## src/rtl/vga_box_painter.sv

```systemverilog
// Purpose: colours each pixel as a bouncing rectangle drawn over hcount[8:6] colour bars.
// Latency: rgb is registered one cycle after hcount/vcount/video_on; box moves 3 cycles after the frame tick.
// Backpressure: none; this is a free-running pixel stream that follows the timing generator.
module vga_box_painter #(
  parameter int H_ACT = 640,
  parameter int V_ACT = 480,
  parameter int BOX_W = 32,
  parameter int BOX_H = 32,
  parameter int STEP = 2,
  parameter int X0 = 0,
  parameter int Y0 = 0,
  parameter logic [2:0] BOX_RGB = 3'b110
) (
  input  logic       clk,
  input  logic       ar,
  input  logic [9:0] hcount,
  input  logic [9:0] vcount,
  input  logic       video_on,
  input  logic       pause,
  output logic       r,
  output logic       g,
  output logic       b,
  output logic [9:0] box_x,
  output logic [9:0] box_y,
  output logic       bounce,
  output logic [7:0] frame_cnt
);

  // 11-bit forms keep the edge/limit sums free of overflow.
  localparam logic [10:0] STEP_W  = 11'(STEP);
  localparam logic [10:0] BOX_W_W = 11'(BOX_W);
  localparam logic [10:0] BOX_H_W = 11'(BOX_H);
  localparam logic [10:0] X_MAX_W = 11'(H_ACT - BOX_W);
  localparam logic [10:0] Y_MAX_W = 11'(V_ACT - BOX_H);
  // 10-bit forms for the values actually loaded into the position registers.
  localparam logic [9:0]  STEP_P  = 10'(STEP);
  localparam logic [9:0]  X_MAX_P = 10'(H_ACT - BOX_W);
  localparam logic [9:0]  Y_MAX_P = 10'(V_ACT - BOX_H);
  localparam logic [9:0]  X0_P    = 10'(X0);
  localparam logic [9:0]  Y0_P    = 10'(Y0);
  localparam logic [9:0]  TICK_V  = 10'(V_ACT);

  typedef enum logic [1:0] {
    S_DRAW   = 2'd0,
    S_MOVE_X = 2'd1,
    S_MOVE_Y = 2'd2,
    S_DONE   = 2'd3
  } state_t;

  state_t     state_q, state_d;
  logic [9:0] box_x_q, box_x_d;
  logic [9:0] box_y_q, box_y_d;
  logic       dx_neg_q, dx_neg_d;   // 1 = moving left
  logic       dy_neg_q, dy_neg_d;   // 1 = moving up
  logic       pause_q, pause_d;     // pause as sampled in MOVE_X, reused in MOVE_Y
  logic       flag_q, flag_d;       // an axis reversed during this frame's update
  logic [7:0] frame_cnt_q, frame_cnt_d;
  logic [2:0] rgb_q, rgb_d;

  logic        tick;
  logic [10:0] x_ext, y_ext, h_ext, v_ext;
  logic        in_box;

  assign tick  = (hcount == 10'd0) && (vcount == TICK_V);
  assign x_ext = {1'b0, box_x_q};
  assign y_ext = {1'b0, box_y_q};
  assign h_ext = {1'b0, hcount};
  assign v_ext = {1'b0, vcount};

  assign in_box = (h_ext >= x_ext) && (h_ext < x_ext + BOX_W_W) &&
                  (v_ext >= y_ext) && (v_ext < y_ext + BOX_H_W);

  // Pixel colour mux: blank outside active video, box over colour bars inside it.
  always_comb begin
    rgb_d = 3'b000;
    if (video_on) begin
      if (in_box) rgb_d = BOX_RGB;
      else        rgb_d = {hcount[8], hcount[7], hcount[6]};
    end
  end

  // Frame-update FSM: next state, clamped position moves, bounce flag and frame count.
  always_comb begin
    state_d     = state_q;
    box_x_d     = box_x_q;
    box_y_d     = box_y_q;
    dx_neg_d    = dx_neg_q;
    dy_neg_d    = dy_neg_q;
    pause_d     = pause_q;
    flag_d      = flag_q;
    frame_cnt_d = frame_cnt_q;
    case (state_q)
      S_DRAW: begin
        if (tick) state_d = S_MOVE_X;
      end
      S_MOVE_X: begin
        pause_d = pause;
        if (!pause) begin
          if (!dx_neg_q) begin
            if (x_ext + STEP_W >= X_MAX_W) begin
              box_x_d  = X_MAX_P;
              dx_neg_d = 1'b1;
              flag_d   = 1'b1;
            end else begin
              box_x_d = box_x_q + STEP_P;
            end
          end else begin
            if (x_ext <= STEP_W) begin
              box_x_d  = 10'd0;
              dx_neg_d = 1'b0;
              flag_d   = 1'b1;
            end else begin
              box_x_d = box_x_q - STEP_P;
            end
          end
        end
        state_d = S_MOVE_Y;
      end
      S_MOVE_Y: begin
        if (!pause_q) begin
          if (!dy_neg_q) begin
            if (y_ext + STEP_W >= Y_MAX_W) begin
              box_y_d  = Y_MAX_P;
              dy_neg_d = 1'b1;
              flag_d   = 1'b1;
            end else begin
              box_y_d = box_y_q + STEP_P;
            end
          end else begin
            if (y_ext <= STEP_W) begin
              box_y_d  = 10'd0;
              dy_neg_d = 1'b0;
              flag_d   = 1'b1;
            end else begin
              box_y_d = box_y_q - STEP_P;
            end
          end
        end
        state_d = S_DONE;
      end
      S_DONE: begin
        flag_d      = 1'b0;
        frame_cnt_d = frame_cnt_q + 8'd1;
        state_d     = S_DRAW;
      end
      default: state_d = S_DRAW;
    endcase
  end

  // State and datapath registers; synchronous reset overrides everything.
  always_ff @(posedge clk) begin
    if (ar) begin
      state_q     <= S_DRAW;
      box_x_q     <= X0_P;
      box_y_q     <= Y0_P;
      dx_neg_q    <= 1'b0;
      dy_neg_q    <= 1'b0;
      pause_q     <= 1'b0;
      flag_q      <= 1'b0;
      frame_cnt_q <= 8'd0;
      rgb_q       <= 3'b000;
    end else begin
      state_q     <= state_d;
      box_x_q     <= box_x_d;
      box_y_q     <= box_y_d;
      dx_neg_q    <= dx_neg_d;
      dy_neg_q    <= dy_neg_d;
      pause_q     <= pause_d;
      flag_q      <= flag_d;
      frame_cnt_q <= frame_cnt_d;
      rgb_q       <= rgb_d;
    end
  end

  // A single pulse per frame, decoded from registered state, however many axes reversed.
  assign bounce    = (state_q == S_DONE) && flag_q;
  assign {r, g, b} = rgb_q;
  assign box_x     = box_x_q;
  assign box_y     = box_y_q;
  assign frame_cnt = frame_cnt_q;

endmodule

```

## config.mk

```make
export PLATFORM = ihp-sg13g2
export DESIGN_NAME = vga_box_painter
export DESIGN_NICKNAME = d
export VERILOG_FILES = /design/src/rtl/vga_box_painter.sv
export SDC_FILE = /design/constraint.sdc
export NUM_CORES = 1
export LEC_CHECK = 0
export ABC_AREA = 1
export BUFFER_PORTS_ARGS = -buffer_cell sg13g2_buf_2
export CORE_ASPECT_RATIO = 0.75
export CORE_MARGIN = 25
export CORE_UTILIZATION = 55
export DETAILED_ROUTE_END_ITERATION = 7
export GPL_ROUTABILITY_DRIVEN = 0
export PLACE_DENSITY = 0.81
export REMOVE_ABC_BUFFERS = 1
export SETUP_SLACK_MARGIN = 0.05
export SYNTH_ARGS = -nofsm -noshare
export SYNTH_HDL_FRONTEND = slang
export SYNTH_SLANG_ARGS = --single-unit
```

## constraint.sdc

```tcl
create_clock -name clk -period 1.8 [get_ports clk]
set_input_delay 0.27 -clock clk [delete_from_list [all_inputs] [get_ports clk]]
set_output_delay 0.27 -clock clk [all_outputs]
set_load 0.02 [all_outputs]
```

==> reports/metrics.cfg, run 1 <==
[power]
power_frac_clock_pct = 25.3
seqPwrFrac_pct = 69.5
internal_power_mw = 1.27
p_comb_share_pct = 5.2
worst_ir_drop_vdd_mv = 3.62
power.switching_fraction_pct = 16.0
p_per_area_nw_per_um2 = 261
p_leak_nw = 193
p_switching_mw = 0.242

[floorplan]
area_of_the_core_region_um2 = 8610
fp.dieW_um = 159
std_cell_rows = 21
floorplan.initialDensity_pct = 57.3
design.portCount = 56
tap_cells = 0
die_area_um2 = 21000
die_h_um = 132

[synthesis]
netlist_instances = 415
seq_area_frac_synth_pct = 34.7
synth_area_um2 = 4940
ys.warnings.count = 1
post_synth_num_cell_types = 28
avgSynthCellArea_um2 = 11.9
postSynthRegisterBits = 35

[cts]
tritoncts.num_buffers = 9
post_cts.repair.setup_buffers = 0
ctsRootBufferMaster = sg13g2_buf_4
cts_tree = done
cts_num_sinks = 35
cts.clk_slew.worst_paths_ps = 40
h_tree_depth_reported_by_cts = 3
worstSkewPairLatency_ps = 220
post_cts_hold_buffer_count = 0
cts_resized = 0
cts-root-to-sink-buffers = 2

[hold_path]
hold_path.class = in -> reg

[setup_path]
worstSetupPathType = reg -> reg
worstSetupStartpointType = flip-flop
regToRegEndpoint = flag_q$_SDFFE_PP0P_
critical_path.startpoint = box_y[1]$_SDFFE_PP0P_
critPathCapture = flag_q$_SDFFE_PP0P_
timing.critical_path.required_ps = 1900
cp_max_fo = 6
timing.rr.start = box_y[1]$_SDFFE_PP0P_
critical_path_arrival_ps = 1630
worstRegToRegCells = 10
crit_path_end_kind = flip-flop
rrSetupSlack_ps = 270

[grt]
via_count_of_the_first_global_routing_pass = 2939
first_pass_grt_wire_length_um = 17700
grt_remaining_overflow = 0
antenna_violations_before_repair = 0
groute.usage.overall_pct = 7.13
pin_count_of_the_biggest_net_entering_global_routing = 9

[sta]
timing.final.setup_violations = 0
layout_worst_path_cycle_share_pct = 85.3
rsz_0062_raised_after_global_routing = no
slew_violations = 0
report.final.hold_viol_count = 0
timing_worst_slew_pin_value_ps = 386
max_freq_mhz = 652
fanout_violations = 0
slew_limit_headroom_pct = 84.6
fin_crit_ps = 1530
tns_ps = 0
finClkSkew_ps = 4.05

[job]
cap_violations = 0

[final_layout]
multi_input_area_um2 = 2810
final_net_count = 541
drive_gt1_share_pct = 13.8
insertedDiodeCount = 0
cell_area_after_layout_um2 = 5800
areaGrowthSynthToFinish_pct = 17.6
sequential_cell_area_um2 = 1710
fillerInstances = 480

[routing]
drt_pass1_iterations = 4
vias = 2883
drc = 0
finalWirelength_um = 10900
drt-wirelength-per-cell_um = 21.0
antenna_violating_nets_post_route = 0
initial_drc_count = 137
avgViaCountPerCell = 5.54

[status]
status = completed

[placement]
numPortBuffers = 53
dp.final_hpwl_um = 8990
place_area_um2 = 5640

==> kinds of logic after synthesis <==
logic type	count (synthesis)	share of synthesized area, %
compound gates	79	15.5
xor+xnor	19	5.59
buf+inv	60	7.94
flops	35	34.7
other cells	2	0.294
simple gates	220	36.0
==> cell usage in the layout, fill, tap and decap left out, types with 3 or more instances in the layout <==
cell type	synthesis	final
sg13g2_a221oi_1	4	4
sg13g2_nor2_2	5	5
sg13g2_nor3_1	14	14
sg13g2_nand2_2	3	3
sg13g2_nor4_1	6	6
sg13g2_nand2b_1	10	10
sg13g2_nor2_1	52	52
sg13g2_nand2_1	92	92
sg13g2_buf_1	6	13
sg13g2_nand4_1	4	4
sg13g2_buf_2	0	53
sg13g2_buf_4	2	9
sg13g2_dfrbpq_1	35	35
sg13g2_a22oi_1	7	7
sg13g2_nor2b_1	7	7
sg13g2_xnor2_1	16	16
sg13g2_inv_1	50	55
sg13g2_nand3_1	23	23
sg13g2_tiehi	1	35
sg13g2_a21oi_1	43	43
sg13g2_xor2_1	3	3
sg13g2_o21ai_1	22	22
==> final cells by class <==
| cell class | count | area share [%] |
|---|---|---|
| Clock buffer | 9 | 2.25 |
| Clock inverter | 5 | 0.469 |
| Inverter | 50 | 4.69 |
| Multi-Input combinational cell | 318 | 48.5 |
| Sequential cell | 35 | 29.5 |
| Tie cell | 37 | 4.63 |
| Timing Repair Buffer | 66 | 9.91 |
==> worst max-delay path: stages (launching register included) <==
cell and delay [ps]:
sg13g2_dfrbpq_1 270, sg13g2_nand3_1 190, sg13g2_nor2_2 140, sg13g2_inv_1 90, sg13g2_nor2_1 90, sg13g2_nor3_1 70
sg13g2_nor2_1 90, sg13g2_a21oi_1 170, sg13g2_nor2_1 150, sg13g2_nor2_1 70, sg13g2_a21oi_1 80
==> routing by layer <==
metal / up-vias / global-route usage [%] / wire length (um)
Metal1: 1554 / - / -
Metal2: 1230 / 16.1 / 4980
Metal3: 97 / 12.8 / 5400
Metal4: 2 / 0 / 483
Metal5: - / 0 / 29
==> registers in the layout (all words and copies together), names as in the netlist <==
| name | flops |
|---|---|
| dy_neg_q | 1 |
| state_q | 2 |
| frame_cnt | 8 |
| box_y | 9 |
| box_x | 9 |
| flag_q | 1 |
| dx_neg_q | 1 |
| rgb_q | 3 |
| pause_q | 1 |
==> power groups by stage <==
stage | logic [mW] | clock network, mW | registers (mW)
after global routing | 0.0894 | 0.428 | 1.05
after global placement | 0.0762 | 0 | 1.07
after detailed placement | 0.0771 | 0 | 1.07
final | 0.0786 | 0.382 | 1.05
after floorplan | 0.0361 | 0 | 1.07
after CTS | 0.0773 | 0.392 | 1.05
==> how the worst min path moves through the flow <==
stage                           endpoint  depth (start not counted)                 startpoint  slack, ps
6_report             rgb_q[1]$_SDFF_PP0_                          3                   video_on        220
5_1_grt              rgb_q[1]$_SDFF_PP0_                          3                   video_on        200
4_1_cts              rgb_q[1]$_SDFF_PP0_                          3                   video_on        210
3_5_place_dp   frame_cnt[7]$_SDFFE_PP0P_                          1  frame_cnt[7]$_SDFFE_PP0P_        280
3_3_place_gp   frame_cnt[7]$_SDFFE_PP0P_                          1  frame_cnt[7]$_SDFFE_PP0P_        270
2_1_floorplan       pause_q$_SDFFE_PP0P_                          2       pause_q$_SDFFE_PP0P_        270
==> per-stage QoR <==
stage	utilization (%)	worst slack, ps	power [mW]	cells	hold slack, ps
after floorplan	-	482	1.10	440	267
after global placement	65.5	304	1.14	506	272
after detailed placement	65.5	277	1.14	506	284
after CTS	67.4	266	1.52	520	209
after global routing	67.4	113	1.57	520	205
final	67.4	265	1.51	520	225
==> cells in the mapped netlist <==
master,n,area [um^2]
sg13g2_nor2b_2,1,12.7
sg13g2_tiehi,1,7.26
sg13g2_nand2b_1,10,90.7
sg13g2_a21o_1,2,25.4
sg13g2_a221oi_1,4,58.1
sg13g2_nor4_1,6,65.3
sg13g2_tielo,1,7.26
sg13g2_nand3_1,23,209
sg13g2_a22oi_1,7,75.9
sg13g2_and2_1,2,18.1
sg13g2_nor3_1,14,127
sg13g2_inv_1,50,272
sg13g2_buf_1,6,43.5
sg13g2_nor2_1,52,377
sg13g2_a21oi_1,43,390
sg13g2_buf_4,2,29.0
sg13g2_nor2_2,5,54.4
sg13g2_xnor2_1,16,232
sg13g2_xor2_1,3,43.5
sg13g2_nand4_1,4,43.5
sg13g2_nor2b_1,7,63.5
sg13g2_nand2_2,3,32.7
sg13g2_and3_1,1,12.7
sg13g2_nand2_1,92,668
sg13g2_a21oi_2,1,14.5
sg13g2_buf_8,2,47.2
sg13g2_dfrbpq_1,35,1710
sg13g2_o21ai_1,22,200
Note: power is estimated with default switching activity, not from simulation.
==> inputs of run 2 (changes only) <==
ABC_AREA = not set   (was 1)
PLACE_DENSITY = 0.8   (was 0.81)
clock period = 1.6 ns   (was 1.8 ns; I/O delays follow)
==> run 2 against run 1 <==
Hold slack worse by 57 ps. Sequential power increased by 13%. Die area is 10% higher. Sequential share of layout area shrank 2.9 points. First-iteration DRC count grew 130%. Critical endpoint is now box_y[6]$_SDFFE_PP0P_. Largest power group unchanged. Highest routed layer unchanged.
==> reports/metrics.cfg, run 2 <==
[floorplan]
design.portCount = 56  ; unchanged
tap_cells = 0  ; unchanged
die_h_um = 138  ; +4.7%
fp.dieW_um = 168  ; +5.2%
die_area_um2 = 23200  ; +10%
area_of_the_core_region_um2 = 9740  ; +13%
floorplan.initialDensity_pct = 58.6  ; +1.3 points
std_cell_rows = 22  ; +4.8%

[sta]
slew_limit_headroom_pct = 89.7  ; +5.1 points
layout_worst_path_cycle_share_pct = 91.4  ; +6.1 points
slew_violations = 0  ; unchanged
timing_worst_slew_pin_value_ps = 258  ; -128 ps
fin_crit_ps = 1460  ; -72.2 ps
rsz_0062_raised_after_global_routing = yes
timing.final.setup_violations = 0  ; unchanged
report.final.hold_viol_count = 0  ; unchanged
finClkSkew_ps = 6.86  ; +2.81 ps
whs_ps = 168  ; -57.2 ps
tns_ps = 0  ; unchanged
fanout_violations = 0  ; unchanged
max_freq_mhz = 684  ; +4.9%

[grt]
first_pass_grt_wire_length_um = 20300  ; +15%
gr-usage-metal4_pct = 0.0382  ; +0.038 points
via_count_of_the_first_global_routing_pass = 3334  ; +13%
groute.usage.overall_pct = 7.47  ; +0.35 points
groute.layer.metal2.usage_pct = 18.6  ; +2.5 points
antenna_violations_before_repair = 0  ; unchanged
pin_count_of_the_biggest_net_entering_global_routing = 9  ; unchanged
grt.metal3_usage_pct = 12.0  ; -0.80 points
grt_remaining_overflow = 0  ; unchanged
grt.busiest_layer = Metal2

[routing]
vias = 3365  ; +17%
drt_pass1_iterations = 4  ; unchanged
finalWirelength_um = 13000  ; +19%
drc = 0  ; unchanged
drt-wirelength-per-cell_um = 24.0  ; +15%
antenna_violating_nets_post_route = 0  ; unchanged
initial_drc_count = 316  ; +130%
avgViaCountPerCell = 6.21  ; +12%

[final_layout]
areaGrowthSynthToFinish_pct = 12.8
final_cell_mix = sg13g2_buf_2 (59), sg13g2_nor2_1 (47), sg13g2_o21ai_1 (44)
final_net_count = 563  ; +4.1%
insertedDiodeCount = 0  ; unchanged
drive_gt1_share_pct = 16.2  ; +2.4 points
fin_util_pct = 66.2  ; -1.2 points
mostFrequentLayoutCell = sg13g2_buf_2

[setup_path]
critical_path.startpoint = box_y[5]$_SDFFE_PP0P_
timing.rr.start = box_y[5]$_SDFFE_PP0P_
timing.critical_path.required_ps = 1690  ; -210 ps
worstSetupStartpointType = flip-flop
cp_max_fo = 8  ; +2
critical_path_arrival_ps = 1550  ; -80 ps
worstSetupPathType = reg -> reg
crit_path_end_kind = flip-flop
rrSetupSlack_ps = 140  ; -130 ps

[cts]
cts_tree = done
cts-root-to-sink-buffers = 2  ; unchanged
post_cts_hold_buffer_count = 0  ; unchanged
h_tree_depth_reported_by_cts = 3  ; unchanged
cts_num_sinks = 35  ; unchanged
tritoncts.num_buffers = 9  ; unchanged
ctsRootBufferMaster = sg13g2_buf_4
cts.clk_slew.worst_paths_ps = 40  ; about the same
worstSkewPairLatency_ps = 230  ; about the same

[synthesis]
post-synth-top-area-fraction_pct = 30.0  ; -4.7 points
post_synth_num_cell_types = 40  ; +43%
ys_dominant_reg_cell = sg13g2_dfrbpq_1
avgSynthCellArea_um2 = 13.0  ; +9.7%
postSynthRegisterBits = 35  ; unchanged
netlist_instances = 438  ; +5.5%
synth_area_um2 = 5710  ; +16%
synth_common_cells = sg13g2_nor2_1 (47), sg13g2_o21ai_1 (44), sg13g2_a21oi_1 (41), sg13g2_dfrbpq_1 (35), sg13g2_nand2_1 (27)
synthDominantAreaCellType = sg13g2_dfrbpq_1
netlist_top_cells_area = sg13g2_dfrbpq_1 (30%), sg13g2_o21ai_1 (7.0%), sg13g2_a21oi_1 (6.5%)
ys.warnings.count = 1  ; unchanged
seq_area_frac_synth_pct = 30.0  ; -4.7 points
synthMostInstantiatedCell = sg13g2_nor2_1

[power]
worst_ir_drop_vdd_mv = 3.60  ; -0.41%
p_per_area_nw_per_um2 = 274  ; +4.9%
p_leak_nw = 231  ; +20%

[job]
cap_violations = 0  ; unchanged

[placement]
dp.final_hpwl_um = 10400  ; +15%
numPortBuffers = 53  ; unchanged

[hold_path]
hold_path.class = in -> reg
holdCritStartpoint = ar

[status]
status = completed

[run 2: stage by stage]
| step | total power [mW] | instances | setup WS [ps] | cell area [um^2] |
|---|---|---|---|---|
| 2_1_floorplan | 1.28 | 435 | 211 | 5480 |
| 3_3_place_gp | 1.33 | 524 | 203 | 6220 |
| 3_5_place_dp | 1.34 | 524 | 81.4 | 6220 |
| 4_1_cts | 1.77 | 538 | 52.9 | 6380 |
| 5_1_grt | 1.83 | 542 | 27.6 | 6440 |
| 6_report | 1.76 | 542 | 138 | 6440 |
[run 2: report_power, final]
part	switching [mW]	internal, mW	total (mW)
Clock	0.215	0.215	0.430
Combinational	0.0893	0.0530	0.142
Sequential	0.00312	1.19	1.19
Total	0.307	1.46	1.76
[run 2: worst max-delay path: stages, from the launching register on]
cell             delay, ps
sg13g2_dfrbpq_2        230
sg13g2_buf_2           120
sg13g2_nor3_2          140
sg13g2_nand4_1         180
sg13g2_and2_1          150
sg13g2_buf_1           140
sg13g2_inv_1           110
sg13g2_o21ai_1          90
sg13g2_o21ai_1          60
sg13g2_a221oi_1        100
[run 2: layout make-up]
cell class              instances  area, um^2
clock buffers                   9         131
clock inverters                 5        27.2
fillers                       534        3300
inverters                      24         132
multi-input cells             339        3380
flip-flops and latches         35        1720
tie cells                      37         269
repair buffers                 93         782
[run 2: cells by family after synthesis]
group / share of synthesized area (%)
AND/OR/NAND/NOR: 33.3
AO/OA/AOI/OAI: 20.7
buffers and inverters: 10.9
flip-flops: 30.0
XOR/XNOR: 3.56
multiplexers: 1.30
other: 0.254
[run 2: worst paths after layout]
kind | to | cells after the start
max reg2reg | box_y[6]$_SDFFE_PP0P_ | 9
min | frame_cnt[4]$_SDFFE_PP0P_ | 2
min reg2reg | frame_cnt[7]$_SDFFE_PP0P_ | 2
max | box_y[6]$_SDFFE_PP0P_ | 9
[run 2: layer usage]
layer   routed length [um]  up-vias
Metal1                   -     1708
Metal3                5830      123
Metal4                 651        4
Metal5                  40        -
Metal2                6490     1530
[run 2: repair_timing]
item | 4_1_cts | 5_1_grt
setup buffers | 0 | 4
gates resized for setup | 0 | 8
pin swaps | 1 | 7
setup endpoints to repair | 1 | 13
==> inputs of run 3 (changes only) <==
ABC_AREA = 1   (was not set)
ABC_CLOCK_PERIOD_IN_PS = 1600   (was not set)
CTS_BUF_LIST = sg13g2_buf_4 sg13g2_buf_8   (was not set)
PLACE_DENSITY = 0.81   (was 0.8)
==> run 3 against run 2 <==
Sequential power barely moved. Worst setup slack better by 33 ps. Critical path depth increased by 1. Sequential cell count unchanged. Utilization grew 2.9 points. Die area shrank 9.2%. Wire length shrank 12%. Non-clock buffer count shrank 10. Design area down 7.7%. Global-route usage down 0.18 points.
==> reports/metrics.cfg, run 3 (same netlist as run 1, synthesis figures left out) <==
[setup_path]
critical_path.startpoint = box_y[2]$_SDFFE_PP0P_
worstSetupStartpointType = flip-flop
worstSetupPathType = reg -> reg
path_common_cell = sg13g2_nor2_1
critical_path.slowest_cell = sg13g2_dfrbpq_1
critical_path_s_largest_stage_delay_ps = 240  ; about the same
worstRegToRegCells = 10  ; +1
crit_path_cell_trace = nand3_1, nor2_2, inv_1, nor2_1, nor3_1, nor2_1, a21oi_2, nor2_1, nor2_1, a21oi_1
worstSetupPathDepth = 10  ; +1
critical_path.top_delay_family = simple AND/OR/NAND/NOR gates
rrSetupSlack_ps = 170  ; +30 ps
regToRegEndpoint = flag_q$_SDFFE_PP0P_
critical_path_arrival_ps = 1530  ; -20 ps
combined_buffer_and_inverter_count_along_the_critical_path = 1  ; -2
crit_path_end_kind = flip-flop
timing.rr.start = box_y[2]$_SDFFE_PP0P_
critPathCapture = flag_q$_SDFFE_PP0P_
cp_max_fo = 6  ; -2
timing.critical_path.required_ps = 1700  ; about the same

[final_layout]
cell_area_after_layout_um2 = 5950  ; -7.7%
final_cell_mix = sg13g2_nand2_1 (92), sg13g2_inv_1 (54), sg13g2_buf_2 (53)
insertedDiodeCount = 0  ; unchanged
fillerInstances = 485  ; -9.2%
drive_gt1_share_pct = 15.1  ; -1.2 points
mostFrequentLayoutCell = sg13g2_nand2_1
areaGrowthSynthToFinish_pct = 20.6
final_net_count = 558  ; -0.89%

[power]
p_leak_nw = 186  ; -19%
p_per_area_nw_per_um2 = 287  ; +4.7%
final_total_pwr_mw = 1.70  ; -3.4%
worst_ir_drop_vdd_mv = 4.08  ; +13%

[sta]
slew_violations = 0  ; unchanged
slew_limit_headroom_pct = 83.3  ; -6.4 points
max_freq_mhz = 699  ; +2.3%
layout_worst_path_cycle_share_pct = 89.4  ; -2.1 points
fin_crit_ps = 1430  ; -32.9 ps
report.final.hold_viol_count = 0  ; unchanged
rsz_0062_raised_after_global_routing = yes
timing.final.setup_violations = 0  ; unchanged
finClkSkew_ps = 3.86  ; -3.00 ps
timing_worst_slew_pin_value_ps = 418  ; +160 ps
fanout_violations = 0  ; unchanged
tns_ps = 0  ; unchanged

[routing]
drc = 0  ; unchanged
finalWirelength_um = 11500  ; -12%
drt-wirelength-per-cell_um = 21.4  ; -11%
vias = 2942  ; -13%
antenna_violating_nets_post_route = 0  ; unchanged
drt_pass1_iterations = 4  ; unchanged
avgViaCountPerCell = 5.48  ; -12%
initial_drc_count = 208  ; -34%

[floorplan]
fp.dieW_um = 159  ; -4.9%
design.portCount = 56  ; unchanged
floorplan.initialDensity_pct = 57.3  ; -1.3 points
die_h_um = 132  ; -4.5%
die_area_um2 = 21000  ; -9.2%
std_cell_rows = 21  ; -4.5%
area_of_the_core_region_um2 = 8610  ; -12%
tap_cells = 0  ; unchanged

[grt]
first_pass_grt_wire_length_um = 17900  ; -12%
via_count_of_the_first_global_routing_pass = 2939  ; -12%
pin_count_of_the_biggest_net_entering_global_routing = 9  ; unchanged
antenna_violations_before_repair = 0  ; unchanged
grt_remaining_overflow = 0  ; unchanged
groute.usage.overall_pct = 7.29  ; -0.18 points

[cts]
cts.clk_slew.worst_paths_ps = 40  ; about the same
worstSkewPairLatency_ps = 220  ; about the same
ctsRootBufferMaster = sg13g2_buf_4
cts_num_sinks = 35  ; unchanged
h_tree_depth_reported_by_cts = 3  ; unchanged
post_cts_hold_buffer_count = 0  ; unchanged
cts_tree = done
cts-root-to-sink-buffers = 2  ; unchanged
tritoncts.num_buffers = 9  ; unchanged

[hold_path]
hold_path.class = in -> reg

[placement]
place_area_um2 = 5670  ; -9.0%
numPortBuffers = 53  ; unchanged
dp.final_hpwl_um = 9220  ; -11%

[job]
cap_violations = 0  ; unchanged

[status]
status = completed

[run 3: final cells by class]
class | count | area [um^2] | area share (%)
sequential | 35 | 1720 | 29.0
clock buffer | 9 | 131 | 2.20
clock inverter | 5 | 27.2 | 0.457
tie | 37 | 269 | 4.51
multi-input combinational | 318 | 2830 | 47.5
inverter | 50 | 274 | 4.61
timing repair buffer | 83 | 699 | 11.7
[run 3: timing repair]
action                                  CTS  global route
endpoints found under the setup margin    0            15
endpoints found under the hold margin     0             0
setup buffers                             0            14
resized for setup                         0             9
[run 3: power breakdown]
| group | internal, mW | switching (mW) | total [mW] |
|---|---|---|---|
| clock network | 0.215 | 0.214 | 0.430 |
| logic | 0.0319 | 0.0579 | 0.0898 |
| registers | 1.18 | 0.000407 | 1.18 |
[run 3: worst reg2reg max path, stage delays in order (launching register included)]
cell	delay, ps
sg13g2_dfrbpq_1	240
sg13g2_nand3_1	180
sg13g2_nor2_2	130
sg13g2_inv_1	80
sg13g2_nor2_1	100
sg13g2_nor3_1	80
sg13g2_nor2_1	110
sg13g2_a21oi_2	130
sg13g2_nor2_1	120
sg13g2_nor2_1	60
sg13g2_a21oi_1	70
[run 3: routing by layer]
| layer | GRT usage, % | vias to the layer above | wire [um] |
|---|---|---|---|
| Metal5 | 0 | - | 35 |
| Metal4 | 0 | 4 | 247 |
| Metal3 | 12.7 | 60 | 5470 |
| Metal2 | 16.9 | 1292 | 5720 |
| Metal1 | - | 1586 | - |
[run 3: worst min path at each step]
stage | start | endpoint | slack, ps | depth (start not counted)
floorplan | pause_q$_SDFFE_PP0P_ | pause_q$_SDFFE_PP0P_ | 270 | 2
global placement | frame_cnt[7]$_SDFFE_PP0P_ | frame_cnt[7]$_SDFFE_PP0P_ | 270 | 1
detailed placement | pause_q$_SDFFE_PP0P_ | pause_q$_SDFFE_PP0P_ | 280 | 2
CTS | video_on | rgb_q[2]$_SDFF_PP0_ | 180 | 3
global route | video_on | rgb_q[1]$_SDFF_PP0_ | 180 | 3
finish | video_on | rgb_q[1]$_SDFF_PP0_ | 200 | 3
[run 3: stage by stage]
| stage | hold slack (ps) | worst slack, ps | std cells | utilization [%] |
|---|---|---|---|---|
| 6_report | 196 | 170 | 537 | 69.1 |
| 5_1_grt | 180 | 38.0 | 537 | 69.1 |
| 4_1_cts | 184 | 61.2 | 523 | 67.6 |
| 3_5_place_dp | 282 | 76.9 | 509 | 65.8 |
| 3_3_place_gp | 271 | 140 | 509 | 65.8 |
| 2_1_floorplan | 267 | 282 | 440 | - |
